`src/rtl/dmem_arbiter_if.sv`:
```
`default_nettype none
// +--------------------------------------------------------------------+
// | dmem_arbiter_if : requester and Dmem bus bundle of dmem_arbiter     |
// | Rev 1.0                                                            |
// +--------------------------------------------------------------------+
interface dmem_arbiter_if #(
  parameter int NUM_REQ = 2,
  parameter int ADDR_W  = 5,
  parameter int DATA_W  = 32
);
  logic [NUM_REQ-1:0]        req_valid_i;
  logic [NUM_REQ-1:0]        req_we_i;
  logic [NUM_REQ-1:0]        req_lock_i;
  logic [NUM_REQ*ADDR_W-1:0] req_addr_i;
  logic [NUM_REQ*DATA_W-1:0] req_wdata_i;
  logic [NUM_REQ-1:0]        req_ready_o;
  logic [NUM_REQ-1:0]        rsp_valid_o;
  logic [DATA_W-1:0]         rsp_rdata_o;
  logic                      mem_we_o;
  logic [ADDR_W-1:0]         mem_addr_o;
  logic [DATA_W-1:0]         mem_wdata_o;
  logic [DATA_W-1:0]         mem_rdata_i;

  modport slave (
    input  req_valid_i, req_we_i, req_lock_i, req_addr_i, req_wdata_i, mem_rdata_i,
    output req_ready_o, rsp_valid_o, rsp_rdata_o, mem_we_o, mem_addr_o, mem_wdata_o
  );

  modport master (
    output req_valid_i, req_we_i, req_lock_i, req_addr_i, req_wdata_i, mem_rdata_i,
    input  req_ready_o, rsp_valid_o, rsp_rdata_o, mem_we_o, mem_addr_o, mem_wdata_o
  );
endinterface
`default_nettype wire

```
`src/rtl/dmem_arbiter.sv`:
```
`default_nettype none
// +--------------------------------------------------------------------+
// | dmem_arbiter : round-robin Dmem sharing with bounded lock          |
// | Rev 1.0                                                            |
// +--------------------------------------------------------------------+
module dmem_arbiter #(
  parameter int NUM_REQ  = 2,
  parameter int ADDR_W   = 5,
  parameter int DATA_W   = 32,
  parameter int MAX_HOLD = 4
) (
  input  logic           clk_i,
  input  logic           rst_ni,
  dmem_arbiter_if.slave  bus
);

  localparam int PTR_W  = (NUM_REQ > 1) ? $clog2(NUM_REQ) : 1;
  localparam int HOLD_W = $clog2(MAX_HOLD + 1);

  typedef enum logic [0:0] {
    ST_IDLE   = 1'b0,
    ST_LOCKED = 1'b1
  } state_e;

  state_e              state_q, state_d;
  logic [PTR_W-1:0]    owner_q, owner_d;
  logic [PTR_W-1:0]    rr_ptr_q, rr_ptr_d;
  logic [HOLD_W-1:0]   hold_cnt_q, hold_cnt_d;
  logic [NUM_REQ-1:0]  rsp_valid_q, rsp_valid_d;
  logic [DATA_W-1:0]   rsp_rdata_q, rsp_rdata_d;

  logic                gnt_valid;
  logic [PTR_W-1:0]    gnt_idx;
  logic [HOLD_W-1:0]   hold_next;

  function automatic logic [PTR_W-1:0] next_ptr(input logic [PTR_W-1:0] p);
    return PTR_W'((int'(p) + 1) % NUM_REQ);
  endfunction

  // Reverse scan so the port closest to rr_ptr is the last (winning) assignment.
  always_comb begin
    gnt_valid = 1'b0;
    gnt_idx   = '0;
    if (rst_ni) begin
      if (state_q == ST_LOCKED) begin
        if (bus.req_valid_i[owner_q]) begin
          gnt_valid = 1'b1;
          gnt_idx   = owner_q;
        end
      end else begin
        for (int k = NUM_REQ - 1; k >= 0; k--) begin
          if (bus.req_valid_i[(int'(rr_ptr_q) + k) % NUM_REQ]) begin
            gnt_valid = 1'b1;
            gnt_idx   = PTR_W'((int'(rr_ptr_q) + k) % NUM_REQ);
          end
        end
      end
    end
  end

  always_comb begin
    bus.req_ready_o = '0;
    bus.mem_we_o    = 1'b0;
    bus.mem_addr_o  = '0;
    bus.mem_wdata_o = '0;
    if (gnt_valid) begin
      bus.req_ready_o[gnt_idx] = 1'b1;
      bus.mem_we_o    = bus.req_we_i[gnt_idx];
      bus.mem_addr_o  = bus.req_addr_i[int'(gnt_idx)*ADDR_W +: ADDR_W];
      bus.mem_wdata_o = bus.req_wdata_i[int'(gnt_idx)*DATA_W +: DATA_W];
    end
  end

  always_comb begin
    state_d     = state_q;
    owner_d     = owner_q;
    rr_ptr_d    = rr_ptr_q;
    hold_cnt_d  = hold_cnt_q;
    rsp_valid_d = '0;
    rsp_rdata_d = rsp_rdata_q;
    hold_next   = hold_cnt_q + HOLD_W'(1);

    if (gnt_valid) begin
      rsp_valid_d[gnt_idx] = 1'b1;
      rsp_rdata_d = bus.req_we_i[gnt_idx] ? '0 : bus.mem_rdata_i;
    end

    case (state_q)
      ST_IDLE: begin
        if (gnt_valid) begin
          if (bus.req_lock_i[gnt_idx] && (MAX_HOLD > 1)) begin
            state_d    = ST_LOCKED;
            owner_d    = gnt_idx;
            hold_cnt_d = HOLD_W'(1);
          end else begin
            rr_ptr_d = next_ptr(gnt_idx);
          end
        end
      end
      ST_LOCKED: begin
        // Owner dropping valid or reaching MAX_HOLD hands arbitration back.
        if (!gnt_valid || !bus.req_lock_i[owner_q] || (hold_next == HOLD_W'(MAX_HOLD))) begin
          state_d    = ST_IDLE;
          rr_ptr_d   = next_ptr(owner_q);
          hold_cnt_d = '0;
        end else begin
          hold_cnt_d = hold_next;
        end
      end
      default: state_d = ST_IDLE;
    endcase
  end

  always_ff @(posedge clk_i or negedge rst_ni) begin
    if (!rst_ni) begin
      state_q     <= ST_IDLE;
      owner_q     <= '0;
      rr_ptr_q    <= '0;
      hold_cnt_q  <= '0;
      rsp_valid_q <= '0;
      rsp_rdata_q <= '0;
    end else begin
      state_q     <= state_d;
      owner_q     <= owner_d;
      rr_ptr_q    <= rr_ptr_d;
      hold_cnt_q  <= hold_cnt_d;
      rsp_valid_q <= rsp_valid_d;
      rsp_rdata_q <= rsp_rdata_d;
    end
  end

  assign bus.rsp_valid_o = rsp_valid_q;
  assign bus.rsp_rdata_o = rsp_rdata_q;

endmodule
`default_nettype wire
```
`src/flat_wrapper.sv`:
```
// flat-port wrapper written by rule: the top's interface ports become plain ports
module dmem_arbiter_flat 
#(
  parameter int NUM_REQ  = 2,
  parameter int ADDR_W   = 5,
  parameter int DATA_W   = 32,
  parameter int MAX_HOLD = 4
)
  (clk_i, rst_ni, bus_req_valid_i, bus_req_we_i, bus_req_lock_i, bus_req_addr_i, bus_req_wdata_i, bus_mem_rdata_i, bus_req_ready_o, bus_rsp_valid_o, bus_rsp_rdata_o, bus_mem_we_o, bus_mem_addr_o, bus_mem_wdata_o);
  dmem_arbiter_if #(.NUM_REQ(NUM_REQ), .ADDR_W(ADDR_W), .DATA_W(DATA_W)) bus_i ();
  input  logic clk_i;
  input  logic rst_ni;
  input wire logic [$bits(bus_i.req_valid_i)-1:0] bus_req_valid_i;
  input wire logic [$bits(bus_i.req_we_i)-1:0] bus_req_we_i;
  input wire logic [$bits(bus_i.req_lock_i)-1:0] bus_req_lock_i;
  input wire logic [$bits(bus_i.req_addr_i)-1:0] bus_req_addr_i;
  input wire logic [$bits(bus_i.req_wdata_i)-1:0] bus_req_wdata_i;
  input wire logic [$bits(bus_i.mem_rdata_i)-1:0] bus_mem_rdata_i;
  output wire logic [$bits(bus_i.req_ready_o)-1:0] bus_req_ready_o;
  output wire logic [$bits(bus_i.rsp_valid_o)-1:0] bus_rsp_valid_o;
  output wire logic [$bits(bus_i.rsp_rdata_o)-1:0] bus_rsp_rdata_o;
  output wire logic [$bits(bus_i.mem_we_o)-1:0] bus_mem_we_o;
  output wire logic [$bits(bus_i.mem_addr_o)-1:0] bus_mem_addr_o;
  output wire logic [$bits(bus_i.mem_wdata_o)-1:0] bus_mem_wdata_o;
  assign bus_i.req_valid_i = bus_req_valid_i;
  assign bus_i.req_we_i = bus_req_we_i;
  assign bus_i.req_lock_i = bus_req_lock_i;
  assign bus_i.req_addr_i = bus_req_addr_i;
  assign bus_i.req_wdata_i = bus_req_wdata_i;
  assign bus_i.mem_rdata_i = bus_mem_rdata_i;
  assign bus_req_ready_o = bus_i.req_ready_o;
  assign bus_rsp_valid_o = bus_i.rsp_valid_o;
  assign bus_rsp_rdata_o = bus_i.rsp_rdata_o;
  assign bus_mem_we_o = bus_i.mem_we_o;
  assign bus_mem_addr_o = bus_i.mem_addr_o;
  assign bus_mem_wdata_o = bus_i.mem_wdata_o;
  dmem_arbiter #(.NUM_REQ(NUM_REQ), .ADDR_W(ADDR_W), .DATA_W(DATA_W), .MAX_HOLD(MAX_HOLD)) u_core (.clk_i(clk_i), .rst_ni(rst_ni), .bus(bus_i));
endmodule
```
`config.mk`:
```
export PLATFORM = asap7
export DESIGN_NAME = dmem_arbiter_flat
export DESIGN_NICKNAME = d
export VERILOG_FILES = /design/src/rtl/dmem_arbiter_if.sv /design/src/rtl/dmem_arbiter.sv /design/src/flat_wrapper.sv
export SDC_FILE = /design/constraint.sdc
export NUM_CORES = 1
export LEC_CHECK = 0
export ABC_AREA = 1
export BUFFER_PORTS_ARGS = -buffer_cell BUFx2_ASAP7_75t_R
export CAP_MARGIN = 10
export CORE_ASPECT_RATIO = 0.8
export CORE_MARGIN = 2
export CORE_UTILIZATION = 30
export CORNER = TC
export DETAILED_ROUTE_END_ITERATION = 10
export GPL_TIMING_DRIVEN = 0
export HOLD_SLACK_MARGIN = 6.0
export PLACE_DENSITY = 0.61
export SYNTH_ARGS = -nofsm -noshare
export SYNTH_HDL_FRONTEND = slang
export SYNTH_SLANG_ARGS = --single-unit
```
`constraint.sdc`:
```
# times in ps, capacitances in fF
create_clock -name clk_i -period 300 [get_ports clk_i]
set_clock_uncertainty 20 [all_clocks]
set_input_delay 30 -clock clk_i [delete_from_list [all_inputs] [get_ports clk_i]]
set_output_delay 30 -clock clk_i [all_outputs]
set_load 10 [all_outputs]
```
==> results of run 1 <==
[state kept, by name, indices dropped and copies added, names as in the netlist]
name / count
u_core.rr_ptr_q: 1
u_core.owner_q: 1
u_core.bus.rsp_rdata_o: 32
u_core.bus.rsp_valid_o: 2
u_core.hold_cnt_q: 3
u_core.state_q: 1
[worst max-delay path: stages (launching register included)]
cell         delay, ps
DFFASRHQNx1         62
BUFx12              35
NAND2x2             15
NOR2x2              13
NOR2x2              21
NOR2x2              18
BUFx6f              23
BUFx6f              22
AO22x2              28
BUFx6f              23
[final cells by class]
cell class,instances,area share (%)
Tie cell,40,2.51
Inverter,46,3.12
Timing Repair Buffer,285,35.8
Buffer,21,5.03
Multi-Input combinational cell,154,27.5
Clock buffer,8,1.19
Sequential cell,40,21.8
Tap cell,72,3.02
[metrics by stage]
| stage | cells | total power [mW] | instance area [um^2] | utilization, % |
|---|---|---|---|---|
| 4_1_cts | 660 | 1.21 | 68.8 | 56.3 |
| 5_1_grt | 666 | 1.26 | 69.6 | 56.9 |
| 3_5_place_dp | 560 | 0.974 | 56.2 | 46.0 |
| 3_3_place_gp | 560 | 0.972 | 56.2 | 46.0 |
| 2_1_floorplan | 301 | 0.820 | 40.5 | - |
| 6_report | 666 | 1.22 | 69.6 | 56.9 |
[layer usage]
layer  up-vias  track usage (%)  share of wire, %
M4         166             2.68               8.7
M1        1504                -                 -
M3         252             13.4                44
M6           0                0                 0
M2        2005             13.3                33
M5           0             4.89                14
M7           -                0                 0
[what timing repair did]
item,in CTS,in global routing
hold buffers,70,0
hold endpoints to repair,74,0
setup buffers,18,6
gates resized for setup,151,9
pin swaps,9,12
setup endpoints to repair,70,72
cloned,4,1
[cells in the mapped netlist]
master,count
AND2x2,3
AO22x1,17
AO22x2,20
AOI21x1,8
BUFx12f,1
BUFx2,7
BUFx3,1
BUFx4,1
BUFx4f,2
BUFx5,2
BUFx6f,7
DFFASRHQNx1,40
INVx1,44
INVx3,1
INVx5,1
NAND2x1,39
NAND2x2,2
NAND3x1,2
NOR2x1,9
NOR2x2,5
NOR3x1,2
OA21x2,1
OAI21x1,11
OAI22x1,32
OR3x1,1
OR4x1,1
TIEHIx1,1
XNOR2x2,1
[worst max path at each step]
stage                               end
finish               bus_mem_wdata_o[9]
global route         bus_mem_wdata_o[5]
floorplan           bus_mem_wdata_o[10]
detailed placement  bus_mem_wdata_o[12]
global placement    bus_mem_wdata_o[12]
CTS                  bus_mem_wdata_o[5]
[where the power goes]
group / switching (mW) / internal [mW]
combinational: 0.540 / 0.345
clock: 0.0486 / 0.0478
sequential: 0.0368 / 0.202
[cell families after synthesis]
logic type | count (synthesis) | share of synthesized area (%)
simple gates | 64 | 16.5
buf+inv | 67 | 11.9
flops | 40 | 39.5
other cells | 1 | 0.114
compound gates | 89 | 31.6
xor+xnor | 1 | 0.418
==> flow_summary.ini, run 1 <==
[finish]
final_common_cell = BUFx2
finalNetCount = 707
antenna_cells = 0
multi_input_area_um2 = 19.1
layout_common_cells = BUFx2 (220), INVx1 (43), BUFx6f (41)
regArea_um2 = 15.2
layout-drive-gt1-share_pct = 62.1
area_delta_synth_final_pct = 81.4
fill_cells = 655

[clocking]
clock_path_buffers = 2
clk_latency_ps = 55
cts_root_buf = BUFx4
htree_levels = 2
clock_sinks = 40
cts.clk_slew.worst_paths_ps = 22
cts_inserted_buffers = 5
cts_tree = built

[timing]
maxSlewViolCount = 0
post-route-period-util_pct = 124
tns_ps = -3082
max_freq_mhz = 2700
period_minus_slack_ps = 371
worst_pin_slew_ps = 178
hold_slack_ps = 7.70
hold_viol = 0
rsz0062_at_grt = true
relSlewSlack_pct = 44.5
setup_viol_count_final = 72
fin_ws_ps = -70.8

[die]
dieHeight_um = 14.1
die_w_um = 16.6
dieArea_um2 = 235
core_area_um2 = 122
num_rows = 36
ioPinCount = 188
start_util_pct = 31.4

[critical_path]
crit_type = reg2out
cp-startpoint = u_core.state_q$_DFF_PN0_
crit_arrival_ps = 321
reg2reg_depth = 11
cp_max_fo = 10
r2r-start = u_core.state_q$_DFF_PN0_
startpoint_type = register
crit_required_ps = 250
reg2reg_slack_ps = -17
endpoint_kind = output port
regToRegEndpoint = u_core.bus.rsp_rdata_o[26]$_DFFE_PN0P_

[placed_design]
dp_hpwl_um = 1080
gp_congestion = 0.544
place.port_buffers = 187
dp_slack_ps = -104

[drt]
dr_wl_m4_um = 121
m2Wirelength_um = 458
drtIter0Drc = 68
dr_total_vias = 3927
dr.pass1.iters = 2
route.m3.wl_um = 616
drc = 0
viasPerCell = 5.90
wl_um = 1390
route.detailed.wl_per_inst_um = 2.08
antenna_left = 0

[yosys]
netlist_top_cells_area = DFFASRHQNx1 (40%), OAI22x1 (12%), NAND2x1 (8.9%), AO22x2 (7.6%), AO22x1 (5.8%)
ys_warn_count = 1
synth_cells = 262
synth_seq_cells = 40
ys_seq_area_share_pct = 39.5
syn_area_per_cell_um2 = 0.146
yosys.area.top_type_share_pct = 39.5
syn_area_um2 = 38.4
yosys.area.top_type = DFFASRHQNx1
yosysUniqueCellTypes = 28

[grt]
grt_use_total_pct = 6.92
grt_overflow = 0
grt_pass1_wl_um = 2090
grt_pass1_vias = 3948
grt_max_degree = 41

[pwr]
power.leakage_nw = 59.5
ir_drop_uv = 3760
power_density_mw_per_mm2 = 17500

[hold_path]
whs_path_depth = 5
hold_path.class = in2reg
worstHoldStart = bus_mem_rdata_i[24]
holdPathEnd = u_core.bus.rsp_rdata_o[24]$_DFFE_PN0P_

[job]
max_cap_violations = 0

[status]
violations = negative setup slack
status = complete, but fails checks
Note: power is estimated with default switching activity, not from simulation.
==> run 2: changes to the inputs <==
- CORE_UTILIZATION: 30 -> 41
- PLACE_DENSITY: 0.61 -> 0.78
- SETUP_SLACK_MARGIN: not set -> 5.0
==> run 2 against run 1 <==
- the flow still finishes with violations (negative setup slack)
- non-clock buffer count up 2
- via count grew 2.1%
- sequential share of layout area about the same
- first-iteration DRC count down 7.4%
- clock-buffer cell count stayed put
- global-route usage grew 1.9 points
- core utilization grew 20 points
==> flow_summary.ini, run 2 (synthesis results as in run 1) <==
[die]
start_util_pct = 42.6
core_area_um2 = 89.9
ioPinCount = 188
die_w_um = 14.8
dieHeight_um = 12.7
num_rows = 31
dieArea_um2 = 187

[critical_path]
crit_required_ps = 250
slowest_stage = DFFASRHQNx1
max_stage_delay_ps = 63
reg2reg_slack_ps = -12
endpoint_kind = output port
cp_max_fo = 6
cpMostUsedCell = NOR2x2
startpoint_type = register
crit_arrival_ps = 324
crit_type = reg2out
crit_chain = BUFx12, NAND2x2, NOR2x2, NOR2x2, NOR2x2, BUFx6f, BUFx12f, AO22x2, BUFx6f

[hold_path]
hold_path.class = in2async

[clocking]
cts_root_buf = BUFx4
cts.clk_slew.worst_paths_ps = 23
cts_tree = built
clock_path_buffers = 2
cts_inserted_buffers = 5
clk_latency_ps = 55
clock_sinks = 40
htree_levels = 2

[placed_design]
gp_congestion = 0.546
dp_slack_ps = -101
placed_cells = 550
place.port_buffers = 187
dp_hpwl_um = 1060
post_dp_cell_area_um2 = 56.1

[drt]
route.detailed.wl_per_inst_um = 2.16
viasPerCell = 6.09
dr_total_vias = 4009
dr.pass1.iters = 4
wl_um = 1420
antenna_left = 0
drc = 0
drtIter0Drc = 63

[timing]
post-route-period-util_pct = 125
worst_pin_slew_ps = 183
fin_ws_ps = -74.1
hold_slack_ps = 1.26
rsz0062_at_grt = true
period_minus_slack_ps = 374
maxSlewViolCount = 0
max_freq_mhz = 2670
relSlewSlack_pct = 42.7
setup_viol_count_final = 72
hold_viol = 0

[grt]
grt_max_degree = 41
grt_pass1_wl_um = 2120
grt_overflow = 0
grt_pass1_vias = 3983
grt_use_total_pct = 8.84

[pwr]
ir_drop_uv = 8660
power_density_mw_per_mm2 = 17900
power.leakage_nw = 60.2

[status]
violations = negative setup slack
status = complete, but fails checks

[finish]
layout_common_cells = BUFx2 (219), INVx1 (42), BUFx6f (41)
finalNetCount = 709
final_common_cell = BUFx2
layout-drive-gt1-share_pct = 62.2
area_delta_synth_final_pct = 81.3
fin_cells = 658
fill_cells = 420
largest_reg_flops = 32
antenna_cells = 0
final_cell_area_um2 = 69.6

[job]
max_cap_violations = 0
run 2: cell types whose count changed in the layout (fill, tap and decap cells not counted), sizes merged:
cell and delta:
BUF +2
run 2: per-stage QoR:
stage               TNS [ps]  util (%)  total power [mW]
finish                 -2992      77.3              1.24
global route           -3824      77.3              1.28
CTS                    -2965      75.9              1.23
detailed placement     -5722      62.3             0.975
global placement       -5654      62.3             0.970
floorplan               -312         -             0.823
run 2: worst max-delay path, delay by kind of cell, from the launching register on:
family,cells,cell delay [ps]
AO/OA/AOI/OAI,1,27
buffers and inverters,4,101
AND/OR/NAND/NOR,4,70
flip-flops,1,63
run 2: layout make-up:
cell class                 count  area [um^2]  share of cell area (%)
buffer                        21         3.75                    5.39
clock buffer                   8         1.09                    1.57
inverter                      46         2.19                    3.14
multi-input combinational    154         19.2                    27.5
sequential                    40         15.2                    21.8
tap                           62         1.81                    2.60
tie                           40         1.75                    2.52
timing repair buffer         287         24.7                    35.4
run 2: per-layer routing:
layer | part of all wire (%) | GRT usage (%) | wire, um | vias to the layer above
M1 | - | - | - | 1508
M2 | 31 | 16.6 | 436 | 2013
M3 | 47 | 17.6 | 673 | 303
M4 | 9.7 | 3.39 | 137 | 173
M5 | 12 | 5.71 | 171 | 6
M6 | 0 | 0 | 0 | 6
M7 | 0 | 0 | 0 | -
run 2: power breakdown:
group | total [mW] | internal [mW] | switching, mW | leakage (nW)
logic | 0.884 | 0.341 | 0.542 | 52.3
registers | 0.239 | 0.202 | 0.0375 | 6.43
clock network | 0.121 | 0.0691 | 0.0515 | 1.45
total | 1.24 | 0.612 | 0.631 | 60.2
run 2: timing repair:
| item | 4_1_cts | 5_1_grt |
|---|---|---|
| setup buffers | 16 | 11 |
| pin swaps | 11 | 16 |
| gates cloned | 2 | 1 |
| endpoints found under the setup margin | 70 | 72 |
| hold buffers | 69 | 3 |
| gates resized for setup | 145 | 13 |
| hold endpoints to repair | 74 | 3 |
run 2: final timing paths:
| check | cells past startpoint | from | end |
|---|---|---|---|
| min in group clk_i | 5 | bus_mem_rdata_i[13] | u_core.bus.rsp_rdata_o[13]$_DFFE_PN0P_ |
| setup / recovery | 9 | u_core.state_q$_DFF_PN0_ | bus_mem_wdata_o[20] |
| hold / removal | 2 | rst_ni | u_core.bus.rsp_rdata_o[21]$_DFFE_PN0P_ |
| setup reg to reg | 11 | u_core.state_q$_DFF_PN0_ | u_core.bus.rsp_rdata_o[4]$_DFFE_PN0P_ |
| hold reg to reg | 1 | u_core.bus.rsp_rdata_o[13]$_DFFE_PN0P_ | u_core.bus.rsp_rdata_o[13]$_DFFE_PN0P_ |
| max in group asynchronous | 2 | rst_ni | u_core.bus.rsp_valid_o[1]$_DFF_PN0_ |
